===== src/rtl/move_input_conditioner.sv =====
// Turns four raw pushbuttons into clean single-cycle move pulses:
// polarity fix, two-flop sync, debounce, edge detect, one-move-per-press arbitration.
module move_input_conditioner #(
    parameter int DEBOUNCE_CYCLES = 500000,
    parameter bit ACTIVE_LOW      = 1'b1
) (
    input  logic clk,
    input  logic reset,
    input  logic raw_up,
    input  logic raw_down,
    input  logic raw_left,
    input  logic raw_right,
    input  logic game_over,
    output logic up,
    output logic down,
    output logic left,
    output logic right,
    output logic any_move,
    output logic locked
);

    localparam int CW = $clog2(DEBOUNCE_CYCLES);
    localparam logic [CW-1:0] CNT_MAX = CW'(DEBOUNCE_CYCLES - 1);

    typedef enum logic {
        ARMED  = 1'b0,
        LOCKED = 1'b1
    } state_t;

    // Bit order everywhere: [3]=up, [2]=down, [1]=left, [0]=right.
    logic [3:0]    w_raw;
    logic [3:0]    r_s1;
    logic [3:0]    r_s2;
    logic [3:0]    r_db;
    logic [3:0]    r_dbPrev;
    logic [CW-1:0] r_cnt [4];
    logic [3:0]    w_press;
    logic [3:0]    w_pulseNext;
    logic [3:0]    r_pulse;
    logic          r_anyMove;
    state_t        r_state;
    state_t        w_nextState;

    assign w_raw = {raw_up, raw_down, raw_left, raw_right} ^ {4{ACTIVE_LOW}};

    always_ff @(posedge clk or posedge reset) begin
        if (reset) begin
            r_s1 <= '0;
            r_s2 <= '0;
        end else begin
            r_s1 <= w_raw;
            r_s2 <= r_s1;
        end
    end

    // Any cycle where the synchronized level agrees with db restarts the count.
    always_ff @(posedge clk or posedge reset) begin
        if (reset) begin
            r_db     <= '0;
            r_dbPrev <= '0;
            for (int i = 0; i < 4; i++) begin
                r_cnt[i] <= '0;
            end
        end else begin
            r_dbPrev <= r_db;
            for (int i = 0; i < 4; i++) begin
                if (r_s2[i] == r_db[i]) begin
                    r_cnt[i] <= '0;
                end else if (r_cnt[i] == CNT_MAX) begin
                    r_db[i]  <= r_s2[i];
                    r_cnt[i] <= '0;
                end else begin
                    r_cnt[i] <= r_cnt[i] + CW'(1);
                end
            end
        end
    end

    assign w_press = r_db & ~r_dbPrev;

    always_ff @(posedge clk or posedge reset) begin
        if (reset) begin
            r_state <= ARMED;
        end else begin
            r_state <= w_nextState;
        end
    end

    always_comb begin
        w_nextState = r_state;
        case (r_state)
            ARMED: begin
                if (game_over || (w_press != 4'b0000)) begin
                    w_nextState = LOCKED;
                end
            end
            LOCKED: begin
                if ((r_db == 4'b0000) && !game_over) begin
                    w_nextState = ARMED;
                end
            end
            default: w_nextState = ARMED;
        endcase
    end

    // game_over takes precedence over a press evaluated in the same cycle.
    always_comb begin
        w_pulseNext = 4'b0000;
        if ((r_state == ARMED) && !game_over) begin
            if (w_press[3]) begin
                w_pulseNext = 4'b1000;
            end else if (w_press[2]) begin
                w_pulseNext = 4'b0100;
            end else if (w_press[1]) begin
                w_pulseNext = 4'b0010;
            end else if (w_press[0]) begin
                w_pulseNext = 4'b0001;
            end
        end
    end

    always_ff @(posedge clk or posedge reset) begin
        if (reset) begin
            r_pulse   <= '0;
            r_anyMove <= 1'b0;
        end else begin
            r_pulse   <= w_pulseNext;
            r_anyMove <= |w_pulseNext;
        end
    end

    assign up       = r_pulse[3];
    assign down     = r_pulse[2];
    assign left     = r_pulse[1];
    assign right    = r_pulse[0];
    assign any_move = r_anyMove;
    assign locked   = (r_state == LOCKED);

endmodule


===== config.mk =====
export PLATFORM = asap7
export DESIGN_NAME = move_input_conditioner
export DESIGN_NICKNAME = d
export VERILOG_FILES = /design/src/rtl/move_input_conditioner.sv
export SDC_FILE = /design/constraint.sdc
export NUM_CORES = 1
export LEC_CHECK = 0
export BUFFER_PORTS_ARGS = -buffer_cell BUFx4_ASAP7_75t_R
export CORE_MARGIN = 3
export CORE_UTILIZATION = 50
export CORNER = BC
export DETAILED_ROUTE_END_ITERATION = 10
export PLACE_DENSITY_LB_ADDON = 0.3
export SLEW_MARGIN = 5
export SYNTH_ARGS = -nofsm -noshare
export SYNTH_HDL_FRONTEND = slang
export SYNTH_SLANG_ARGS = --single-unit
export TNS_END_PERCENT = 50

===== constraint.sdc =====
# times in ps, capacitances in fF
create_clock -name clk -period 543 [get_ports clk]
set_clock_uncertainty 15 [all_clocks]
set_input_delay 54.3 -clock clk [delete_from_list [all_inputs] [get_ports clk]]
set_output_delay 54.3 -clock clk [all_outputs]
set_load 2 [all_outputs]

==> flow_summary.ini, run 1 <==
[sta]
setup_repair_after_global_routing_missed_its_margin = no
finalHoldViolations = 0
max_freq_ghz = 3.91
fin_crit_ps = 256
worst_pin_slew_ps = 217
worst_slew_margin_rel_pct = 32.2
final_max_slew_viol_count = 0
final.period_utilization_pct = 47.1
setup_viol_count_final = 0
final.setup.tns_ps = 0

[cells_and_area]
insertedDiodeCount = 0
finish.net_count = 538
final_area_um2 = 75.9
post-route-util_pct = 59.6
drive_gt1_share_pct = 20.1
synthToLayoutAreaGrowth_pct = 14.1

[global_route]
first_global_vias = 3616
global_route_wire_length_before_repair_um = 1610
remaining_global_route_overflow = 0
maximum_number_of_pins_on_one_net_before_global_route_repair = 68
grt_usage_pct = 3.88

[synthesis]
synth_simple_gate_area_share_pct = 29.7
synth.yosys.seq_area_share_pct = 55.9
synthesized_area_fraction_occupied_by_adder_cells_pct = 0
synth_area_um2 = 66.5
synth.ff_latch_count = 98
yosys_warnings = 1
post-synth-top-area-fraction_pct = 55.9
synthXorXnorAreaFrac_pct = 5.79
netlist-cell-type-count = 28
synth_largest_area_cell = DFFASRHQNx1_ASAP7_75t_R
syn-instance-count = 413
async_flop_share_pct = 100
post_synth_main_area_contributors = DFFASRHQNx1_ASAP7_75t_R 56%, AND3x1_ASAP7_75t_R 6.4%, NAND2x1_ASAP7_75t_R 5.5%, XOR2x2_ASAP7_75t_R 4.3%, OR3x1_ASAP7_75t_R 3.7%
synth_commonest_cells = 98 x DFFASRHQNx1_ASAP7_75t_R, 49 x AND3x1_ASAP7_75t_R, 42 x NAND2x1_ASAP7_75t_R
synthMostInstantiatedCell = DFFASRHQNx1_ASAP7_75t_R
synth_flop_cell = DFFASRHQNx1_ASAP7_75t_R
complex_gate_fraction_of_the_synthesized_area_pct = 5.24
synth_comb_area_leader = simple AND/OR/NAND/NOR gates
post_synth.cell_area_avg_um2 = 0.161

[placement]
buffer_ports.inserted = 12
final_replace_weighted_congestion = 0.515
dp_hpwl_um = 673
post_dp_cell_area_um2 = 73.9

[die]
dieArea_um2 = 307
floorplan.io_pins = 13
placement_rows = 41
chipHeight_um = 17.5
std_cell_core_area_um2 = 127
dieWidth_um = 17.5
floorplan.initialDensity_pct = 52.2

[worst_setup_path]
arr_time_crit_path_ps = 277
cp_data_required_time_ps = 565
rrSetupSlack_ps = 287
critical_path.cell_chain = OR5x1, OR4x1, OR3x1, XOR2x2, AND2x2
worstReg2RegEnd = r_cnt[35]$_DFF_PP0_
critical_path.slowest_cell = DFFASRHQNx1_ASAP7_75t_R
depth_of_the_worst_register_to_register_path = 5
rr_startpoint = r_cnt[19]$_DFF_PP0_
crit_path_start_kind = flip-flop
worstSetupPathType = flip-flop to flip-flop
max_stage_delay_ps = 56
endpoint_kind = flip-flop
timing.critical_path.fanout_max = 9

[routing]
drt_wl_total_um = 952
avgRoutedWirePerCell_um = 1.54
via_count = 3995
ant_nets = 0
route.detailed.vias_per_inst = 6.46
firstDrtPassIters = 4
drc = 0
drt_iter0_markers = 111

[clock_tree]
number_of_buffers_between_clock_root_and_the_deepest_sink = 2
cts-htree-levels = 3
cts_tree = done
clockRootBuffer = BUFx4_ASAP7_75t_R
cts_buffers = 9
cts.reportedPaths.clkPinSlew_ps = 21
worst_skew_pair.late_latency_ps = 49
cts.sinks = 98

[worst_hold_path]
hold_path_depth = 3
holdCritPathClass = input port to flip-flop
worst_hold_path.endpoint = r_s1[1]$_DFF_PP0_
hold_path.startpoint = raw_left

[power_and_ir_drop]
ir_drop_mv = 1.78
total_power_mw = 0.347
p_leak_nw = 32.1
power_per_cell_area_nw_per_um2 = 4570

[status]
outcome = completed

[flow_run]
drv_cap = 0
## report_power, final
| part | internal (mW) | switching [mW] |
|---|---|---|
| Sequential | 0.161 | 0.00449 |
| Clock | 0.0607 | 0.0933 |
| Combinational | 0.00938 | 0.0184 |
## stage by stage
stage / hold WS (ps) / cells / setup slack [ps]
3_5_place_dp: 16.6 / 598 / 292
3_3_place_gp: 17.0 / 598 / 296
4_1_cts: 4.48 / 618 / 290
2_1_floorplan: 15.8 / 510 / 294
5_1_grt: 2.98 / 618 / 281
6_report: 6.45 / 618 / 287
## layout by cell type, fill, tap and decap left out, types with 17 or more instances in the layout
cell type                 n
INVx1_ASAP7_75t_R        37
AND2x2_ASAP7_75t_R       23
NAND2x1_ASAP7_75t_R      42
AND3x1_ASAP7_75t_R       49
BUFx4_ASAP7_75t_R        21
TIEHIx1_ASAP7_75t_R      98
DFFASRHQNx1_ASAP7_75t_R  98
XOR2x2_ASAP7_75t_R       18
OR4x1_ASAP7_75t_R        17
OAI21x1_ASAP7_75t_R      19
OR3x1_ASAP7_75t_R        28
## what timing repair did
| action | CTS | global route |
|---|---|---|
| hold buffers | 4 | 0 |
| setup buffers | 0 | 0 |
| gates resized for setup | 0 | 0 |
| hold endpoints to repair | 4 | 0 |
## how the worst max path moves through the flow
| stage | from | to | slack, ps | cells past startpoint |
|---|---|---|---|---|
| 6_report | r_cnt[19]$_DFF_PP0_ | r_cnt[35]$_DFF_PP0_ | 287 | 5 |
| 5_1_grt | r_cnt[19]$_DFF_PP0_ | r_cnt[35]$_DFF_PP0_ | 281 | 5 |
| 4_1_cts | r_cnt[19]$_DFF_PP0_ | r_cnt[35]$_DFF_PP0_ | 290 | 5 |
| 3_5_place_dp | r_cnt[19]$_DFF_PP0_ | r_cnt[35]$_DFF_PP0_ | 292 | 5 |
| 3_3_place_gp | r_cnt[19]$_DFF_PP0_ | r_cnt[35]$_DFF_PP0_ | 296 | 5 |
| 2_1_floorplan | reset | any_move$_DFF_PP0_ | 294 | 1 |
## metal layers
layer / GRT usage [%] / wire length, um / vias up
M1: - / - / 1549
M2: 9.00 / 399 / 2269
M3: 7.25 / 459 / 156
M4: 1.24 / 63 / 21
M5: 1.55 / 29 / 0
M6: 0 / 0 / 0
M7: 0 / 0 / -
## registers in the layout, summed over array words and instances, names as in the netlist
name and cells:
r_cnt 76, any_move 1, r_pulse 4, r_db 4, locked 1, r_s2 4
r_dbPrev 4, r_s1 4
## cell type report
class	instances	area, um2
repair buffers	17	1.60
clock buffers	11	1.22
clock inverters	5	0.437
tie cells	98	4.29
fillers	644	51.5
well taps	82	2.39
inverters	38	1.68
flip-flops and latches	98	37.1
multi-input cells	269	27.1
## critical path: cells and delay by family (launching register included)
family,cells,cell delay (ps)
DFF,1,56
and+or+nand+nor,4,142
xor gates and xnor gates,1,27
## logic make-up (layout without fill, tap and decap cells)
kind of cell / after synthesis / count (layout)
flip-flops: 98 / 98
buffers and inverters: 45 / 71
other: 1 / 98
AO/OA/AOI/OAI: 30 / 30
AND/OR/NAND/NOR: 215 / 215
XOR/XNOR: 24 / 24
No activity file was read; power rests on OpenSTA's default activity.
==> run 2, diff against run 1 <==
==> constraint.sdc (replaced) <==
# times in ps, capacitances in fF
create_clock -name clk -period 270 [get_ports clk]
set_clock_uncertainty 15 [all_clocks]
set_input_delay 27 -clock clk [delete_from_list [all_inputs] [get_ports clk]]
set_output_delay 27 -clock clk [all_outputs]
set_load 2 [all_outputs]
==> run 2 against run 1 <==
  * First-iteration DRC count rose by 20%
  * Clock power increased by 120%
  * Non-clock buffer count up 17
  * Largest cell class unchanged
  * Largest power group unchanged
==> flow_summary.ini, run 2 (same netlist as run 1, synthesis figures left out) <==
[power_and_ir_drop]
ir_drop_mv = 4.07
p_leak_nw = 33.5
power_per_cell_area_nw_per_um2 = 9370
total_power_mw = 0.725

[clock_tree]
cts_resized = 0
cts.sinks = 98
number_of_buffers_between_clock_root_and_the_deepest_sink = 2
worst_skew_pair.late_latency_ps = 49
cts-htree-levels = 3
cts_tree = done
cts.reportedPaths.clkPinSlew_ps = 22
cts_buffers = 9
clockRootBuffer = BUFx4_ASAP7_75t_R

[sta]
hold_ws_ps = 2.08
fin_crit_ps = 253
setup_viol_count_final = 0
final.period_utilization_pct = 93.9
finalHoldViolations = 0
worst_slew_margin_rel_pct = 66.9
final.setup.tns_ps = 0
setup_repair_after_global_routing_missed_its_margin = no
worst_pin_slew_ps = 106
max_freq_ghz = 3.95
final_max_slew_viol_count = 0

[routing]
route.detailed.vias_per_inst = 6.46
avgRoutedWirePerCell_um = 1.57
drt_wl_total_um = 997
ant_nets = 0
m2Wirelength_um = 408
m4_wirelength_um = 60
routed-wl-m3_um = 502
firstDrtPassIters = 2
drc = 0
via_count = 4105
drt_iter0_markers = 133

[worst_setup_path]
worstSetupPathType = flip-flop to flip-flop
cp_data_required_time_ps = 291
arr_time_crit_path_ps = 275
timing.critical_path.fanout_max = 8
endpoint_kind = flip-flop
crit_path_start_kind = flip-flop

[cells_and_area]
largest_register_ff_count = 76
final-instance-count-excl-fill = 635
insertedDiodeCount = 0
finish.net_count = 555
synthToLayoutAreaGrowth_pct = 16.4
post-route-util_pct = 60.8
regMostFlops = r_cnt
layout_common_cells = 98 x DFFASRHQNx1_ASAP7_75t_R, 98 x TIEHIx1_ASAP7_75t_R, 49 x AND3x1_ASAP7_75t_R
drive_gt1_share_pct = 22.6

[global_route]
maximum_number_of_pins_on_one_net_before_global_route_repair = 43
grt_usage_pct = 4.05
first_global_vias = 3814
global_route_wire_length_before_repair_um = 1690
remaining_global_route_overflow = 0

[die]
floorplan.initialDensity_pct = 52.2
dieArea_um2 = 307
placement_rows = 41
floorplan.io_pins = 13
dieWidth_um = 17.5
std_cell_core_area_um2 = 127
chipHeight_um = 17.5

[status]
outcome = completed

[flow_run]
drv_cap = 0

[placement]
final_replace_weighted_congestion = 0.518
buffer_ports.inserted = 12
dp_hpwl_um = 709
numPlacedInstances = 603

[worst_hold_path]
holdCritPathClass = input port to flip-flop
==> run 2: power by group <==
group / switching, mW / total [mW] / internal (mW)
clock: 0.190 / 0.332 / 0.142
combinational: 0.0387 / 0.0617 / 0.0229
sequential: 0.00878 / 0.332 / 0.323
total: 0.237 / 0.725 / 0.487
==> run 2: through the flow <==
stage / area, um2 / setup WS [ps]
2_1_floorplan: 70.7 / 31.2
3_3_place_gp: 74.4 / 24.7
3_5_place_dp: 74.4 / 22.0
4_1_cts: 77.4 / 18.4
5_1_grt: 77.4 / 11.0
6_report: 77.4 / 16.6
==> run 2: final timing paths <==
path | cells after the start | end | slack [ps] | from
min in group asynchronous | 4 | r_cnt[8]$_DFF_PP0_ | 10 | reset
worst max register to register | 5 | r_cnt[53]$_DFF_PP0_ | 17 | r_cnt[39]$_DFF_PP0_
worst min register to register | 1 | r_s2[3]$_DFF_PP0_ | 14 | r_s1[3]$_DFF_PP0_
worst max-delay path | 5 | r_cnt[53]$_DFF_PP0_ | 17 | r_cnt[39]$_DFF_PP0_
worst min-delay path | 5 | r_s1[1]$_DFF_PP0_ | 2 | raw_left
max in group asynchronous | 5 | r_cnt[54]$_DFF_PP0_ | 154 | reset
==> run 2: layout make-up <==
type	instances	area, um2
fill	664	50.0
sequential	98	37.1
multi-input combinational	269	27.1
tie	98	4.29
timing repair buffer	34	2.97
tap	82	2.39
inverter	38	1.68
clock buffer	11	1.39
clock inverter	5	0.423
==> run 2: worst max-delay path, stage by stage, from the launching register on <==
cell and delay, ps:
DFFASRHQNx1_ASAP7_75t_R 54, OR5x1_ASAP7_75t_R 51, OR5x1_ASAP7_75t_R 48, OR4x2_ASAP7_75t_R 40, NAND2x1_ASAP7_75t_R 10, AND3x2_ASAP7_75t_R 21
==> run 2: routing by layer <==
layer / GRT usage (%) / share of wire, %
M5: 1.46 / 2.5
M3: 8.06 / 50
M6: 0 / 0
M7: 0 / 0
M4: 1.14 / 6.0
M2: 9.09 / 41
==> run 2: repair_timing <==
item,4_1_cts,5_1_grt
hold buffers,16,0
setup buffers,0,0
hold endpoints to repair,39,0
==> run 3, diff against run 2 <==
--- a/config.mk
+++ b/config.mk
@@ -5,6 +5,7 @@
 export SDC_FILE = /design/constraint.sdc
 export NUM_CORES = 1
 export LEC_CHECK = 0
+export ABC_AREA = 1
 export BUFFER_PORTS_ARGS = -buffer_cell BUFx4_ASAP7_75t_R
 export CORE_MARGIN = 3
 export CORE_UTILIZATION = 50
==> run 3 against run 2 <==
  * Synthesized cell count rose by 31%
  * Critical path type unchanged
  * Via count rose by 17%
  * Die area is 12% higher
  * Total power is 2.3% higher
  * Critical endpoint is now r_cnt[27]$_DFF_PP0_
  * Core utilization down 1.7 points
  * First-iteration DRC count decreased by 2.3%
  * Largest power group is now the clock network
  * Count of clock-buffer cells in the layout is 3 higher
  * Maximum frequency grew 19%
  * Register-to-register slack gained 41 ps
  * Highest routed layer unchanged
==> flow_summary.ini, run 3 <==
[routing]
drt_wl_total_um = 1180
ant_nets = 0
firstDrtPassIters = 5
via_count = 4809
drt_iter0_markers = 130
route.detailed.vias_per_inst = 6.25
drc = 0
avgRoutedWirePerCell_um = 1.53

[synthesis]
post_synth.cell_area_avg_um2 = 0.145
synth.yosys.seq_area_share_pct = 47.3
synth_commonest_cells = 98 x DFFASRHQNx1_ASAP7_75t_R, 79 x INVx1_ASAP7_75t_R, 71 x NAND2x1_ASAP7_75t_R
synth_area_um2 = 78.6
syn-instance-count = 542
synth_largest_area_cell = DFFASRHQNx1_ASAP7_75t_R
yosys_warnings = 1
synth_flop_cell = DFFASRHQNx1_ASAP7_75t_R
post-synth-top-area-fraction_pct = 47.3
netlist-cell-type-count = 35
synthMostInstantiatedCell = DFFASRHQNx1_ASAP7_75t_R
post_synth_main_area_contributors = DFFASRHQNx1_ASAP7_75t_R 47%, NAND2x1_ASAP7_75t_R 7.9%, NOR2x1_ASAP7_75t_R 7.2%, AND3x1_ASAP7_75t_R 5.2%, INVx1_ASAP7_75t_R 4.4%
synth.ff_latch_count = 98
async_flop_share_pct = 100

[power_and_ir_drop]
total_power_mw = 0.742
power_per_cell_area_nw_per_um2 = 8290
ir_drop_mv = 2.77
p_leak_nw = 38.4

[sta]
fin_crit_ps = 213
setup_viol_count_final = 0
final_max_slew_viol_count = 0
worst_slew_margin_rel_pct = 67.6
max_freq_ghz = 4.70
final.setup.tns_ps = 0
setup_repair_after_global_routing_missed_its_margin = no
final.period_utilization_pct = 78.8
worst_pin_slew_ps = 104
finalHoldViolations = 0

[global_route]
maximum_number_of_pins_on_one_net_before_global_route_repair = 33
remaining_global_route_overflow = 0
grt_usage_pct = 4.40
first_global_vias = 4588
global_route_wire_length_before_repair_um = 2080

[worst_setup_path]
critical_path.slowest_cell = DFFASRHQNx1_ASAP7_75t_R
worstSetupPathType = flip-flop to flip-flop
cp_data_required_time_ps = 289
crit_path_start_kind = flip-flop
critical_path.cell_chain = XNOR2x2, INVx1, OAI21x1, AOI21x1
timing.critical_path.fanout_max = 11
max_stage_delay_ps = 57
endpoint_kind = flip-flop
arr_time_crit_path_ps = 232

[cells_and_area]
fill_cells = 782
regMostFlops = r_cnt
largest_register_ff_count = 76
synthToLayoutAreaGrowth_pct = 13.8
finish.net_count = 682
layout_common_cells = 98 x DFFASRHQNx1_ASAP7_75t_R, 98 x TIEHIx1_ASAP7_75t_R, 78 x INVx1_ASAP7_75t_R
insertedDiodeCount = 0
drive_gt1_share_pct = 18.5

[placement]
final_replace_weighted_congestion = 0.510
buffer_ports.inserted = 12
dp_hpwl_um = 899

[clock_tree]
cts.sinks = 98
cts_tree = done
clockRootBuffer = BUFx4_ASAP7_75t_R
cts.reportedPaths.clkPinSlew_ps = 20
number_of_buffers_between_clock_root_and_the_deepest_sink = 2
cts-htree-levels = 3
cts_buffers = 9
worst_skew_pair.late_latency_ps = 49
cts_resized = 0

[die]
floorplan.io_pins = 13
dieArea_um2 = 344
placement_rows = 45
chipHeight_um = 18.5
std_cell_core_area_um2 = 152
dieWidth_um = 18.5
floorplan.initialDensity_pct = 51.9

[flow_run]
drv_cap = 0

[status]
outcome = completed

[worst_hold_path]
holdCritPathClass = input port to async pin
==> run 3: repair_timing <==
| item | in CTS | in global routing |
|---|---|---|
| setup buffers | 0 | 0 |
| endpoints found under the hold margin | 37 | 0 |
| hold buffers | 16 | 0 |
==> run 3: logic make-up after synthesis <==
| logic type | share of synthesized area (%) |
|---|---|
| AND/OR/NAND/NOR | 35.3 |
| flip-flops | 47.3 |
| buffers and inverters | 5.79 |
| AO/OA/AOI/OAI | 9.35 |
| XOR/XNOR | 2.24 |
| other | 0.0557 |
==> run 3: final timing paths <==
check	from	endpoint	slack [ps]	cells past startpoint
worst max-delay path	r_db[2]$_DFFE_PP0P_	r_cnt[27]$_DFF_PP0_	57	4
worst min-delay path	reset	r_s1[3]$_DFF_PP0_	1	3
worst max register to register	r_db[2]$_DFFE_PP0P_	r_cnt[27]$_DFF_PP0_	57	4
worst min register to register	r_s1[1]$_DFF_PP0_	r_s2[1]$_DFF_PP0_	15	1
max in group asynchronous	reset	r_cnt[44]$_DFF_PP0_	163	4
min in group clk	raw_right	r_s1[0]$_DFF_PP0_	3	5
==> run 3: power breakdown <==
part	total, mW	switching, mW	internal (mW)
Clock	0.349	0.180	0.169
Sequential	0.330	0.00798	0.322
Combinational	0.0632	0.0445	0.0187
==> run 3: layout make-up <==
cell class / count / area, um2 / share of cell area (%)
Tie cell: 98 / 4.29 / 4.79
Inverter: 86 / 3.97 / 4.43
Clock inverter: 2 / 0.175 / 0.196
Timing Repair Buffer: 31 / 2.65 / 2.97
Sequential cell: 98 / 37.1 / 41.5
Clock buffer: 14 / 1.76 / 1.97
Multi-Input combinational cell: 351 / 36.8 / 41.2
Tap cell: 90 / 2.62 / 2.93
==> run 3: worst max-delay path: cells and delay by family (launching register included) <==
| family | cells | cell delay, ps |
|---|---|---|
| compound gates | 2 | 63 |
| flops | 1 | 57 |
| xor+xnor | 1 | 33 |
| buf+inv | 1 | 28 |
==> run 3: metal layers <==
| metal | vias up | wire [um] | track usage (%) |
|---|---|---|---|
| M6 | 0 | 0 | 0 |
| M4 | 16 | 72 | 1.09 |
| M2 | 2726 | 492 | 10.3 |
| M7 | - | 0 | 0 |
| M3 | 184 | 591 | 8.70 |
| M5 | 0 | 22 | 1.23 |
| M1 | 1883 | - | - |
==> run 3: stage by stage <==
| step | setup slack [ps] | utilization (%) | hold slack, ps | area (um2) | std cells |
|---|---|---|---|---|---|
| after detailed placement | 61.3 | 57.0 | 16.8 | 86.4 | 738 |
| final | 57.1 | 59.0 | 1.46 | 89.5 | 770 |
| after CTS | 57.0 | 59.0 | 0.517 | 89.5 | 770 |
| after global placement | 64.9 | 57.0 | 16.5 | 86.4 | 738 |
| after global routing | 48.6 | 59.0 | 0.808 | 89.5 | 770 |
| after floorplan | 48.3 | - | 5.54 | 82.8 | 639 |
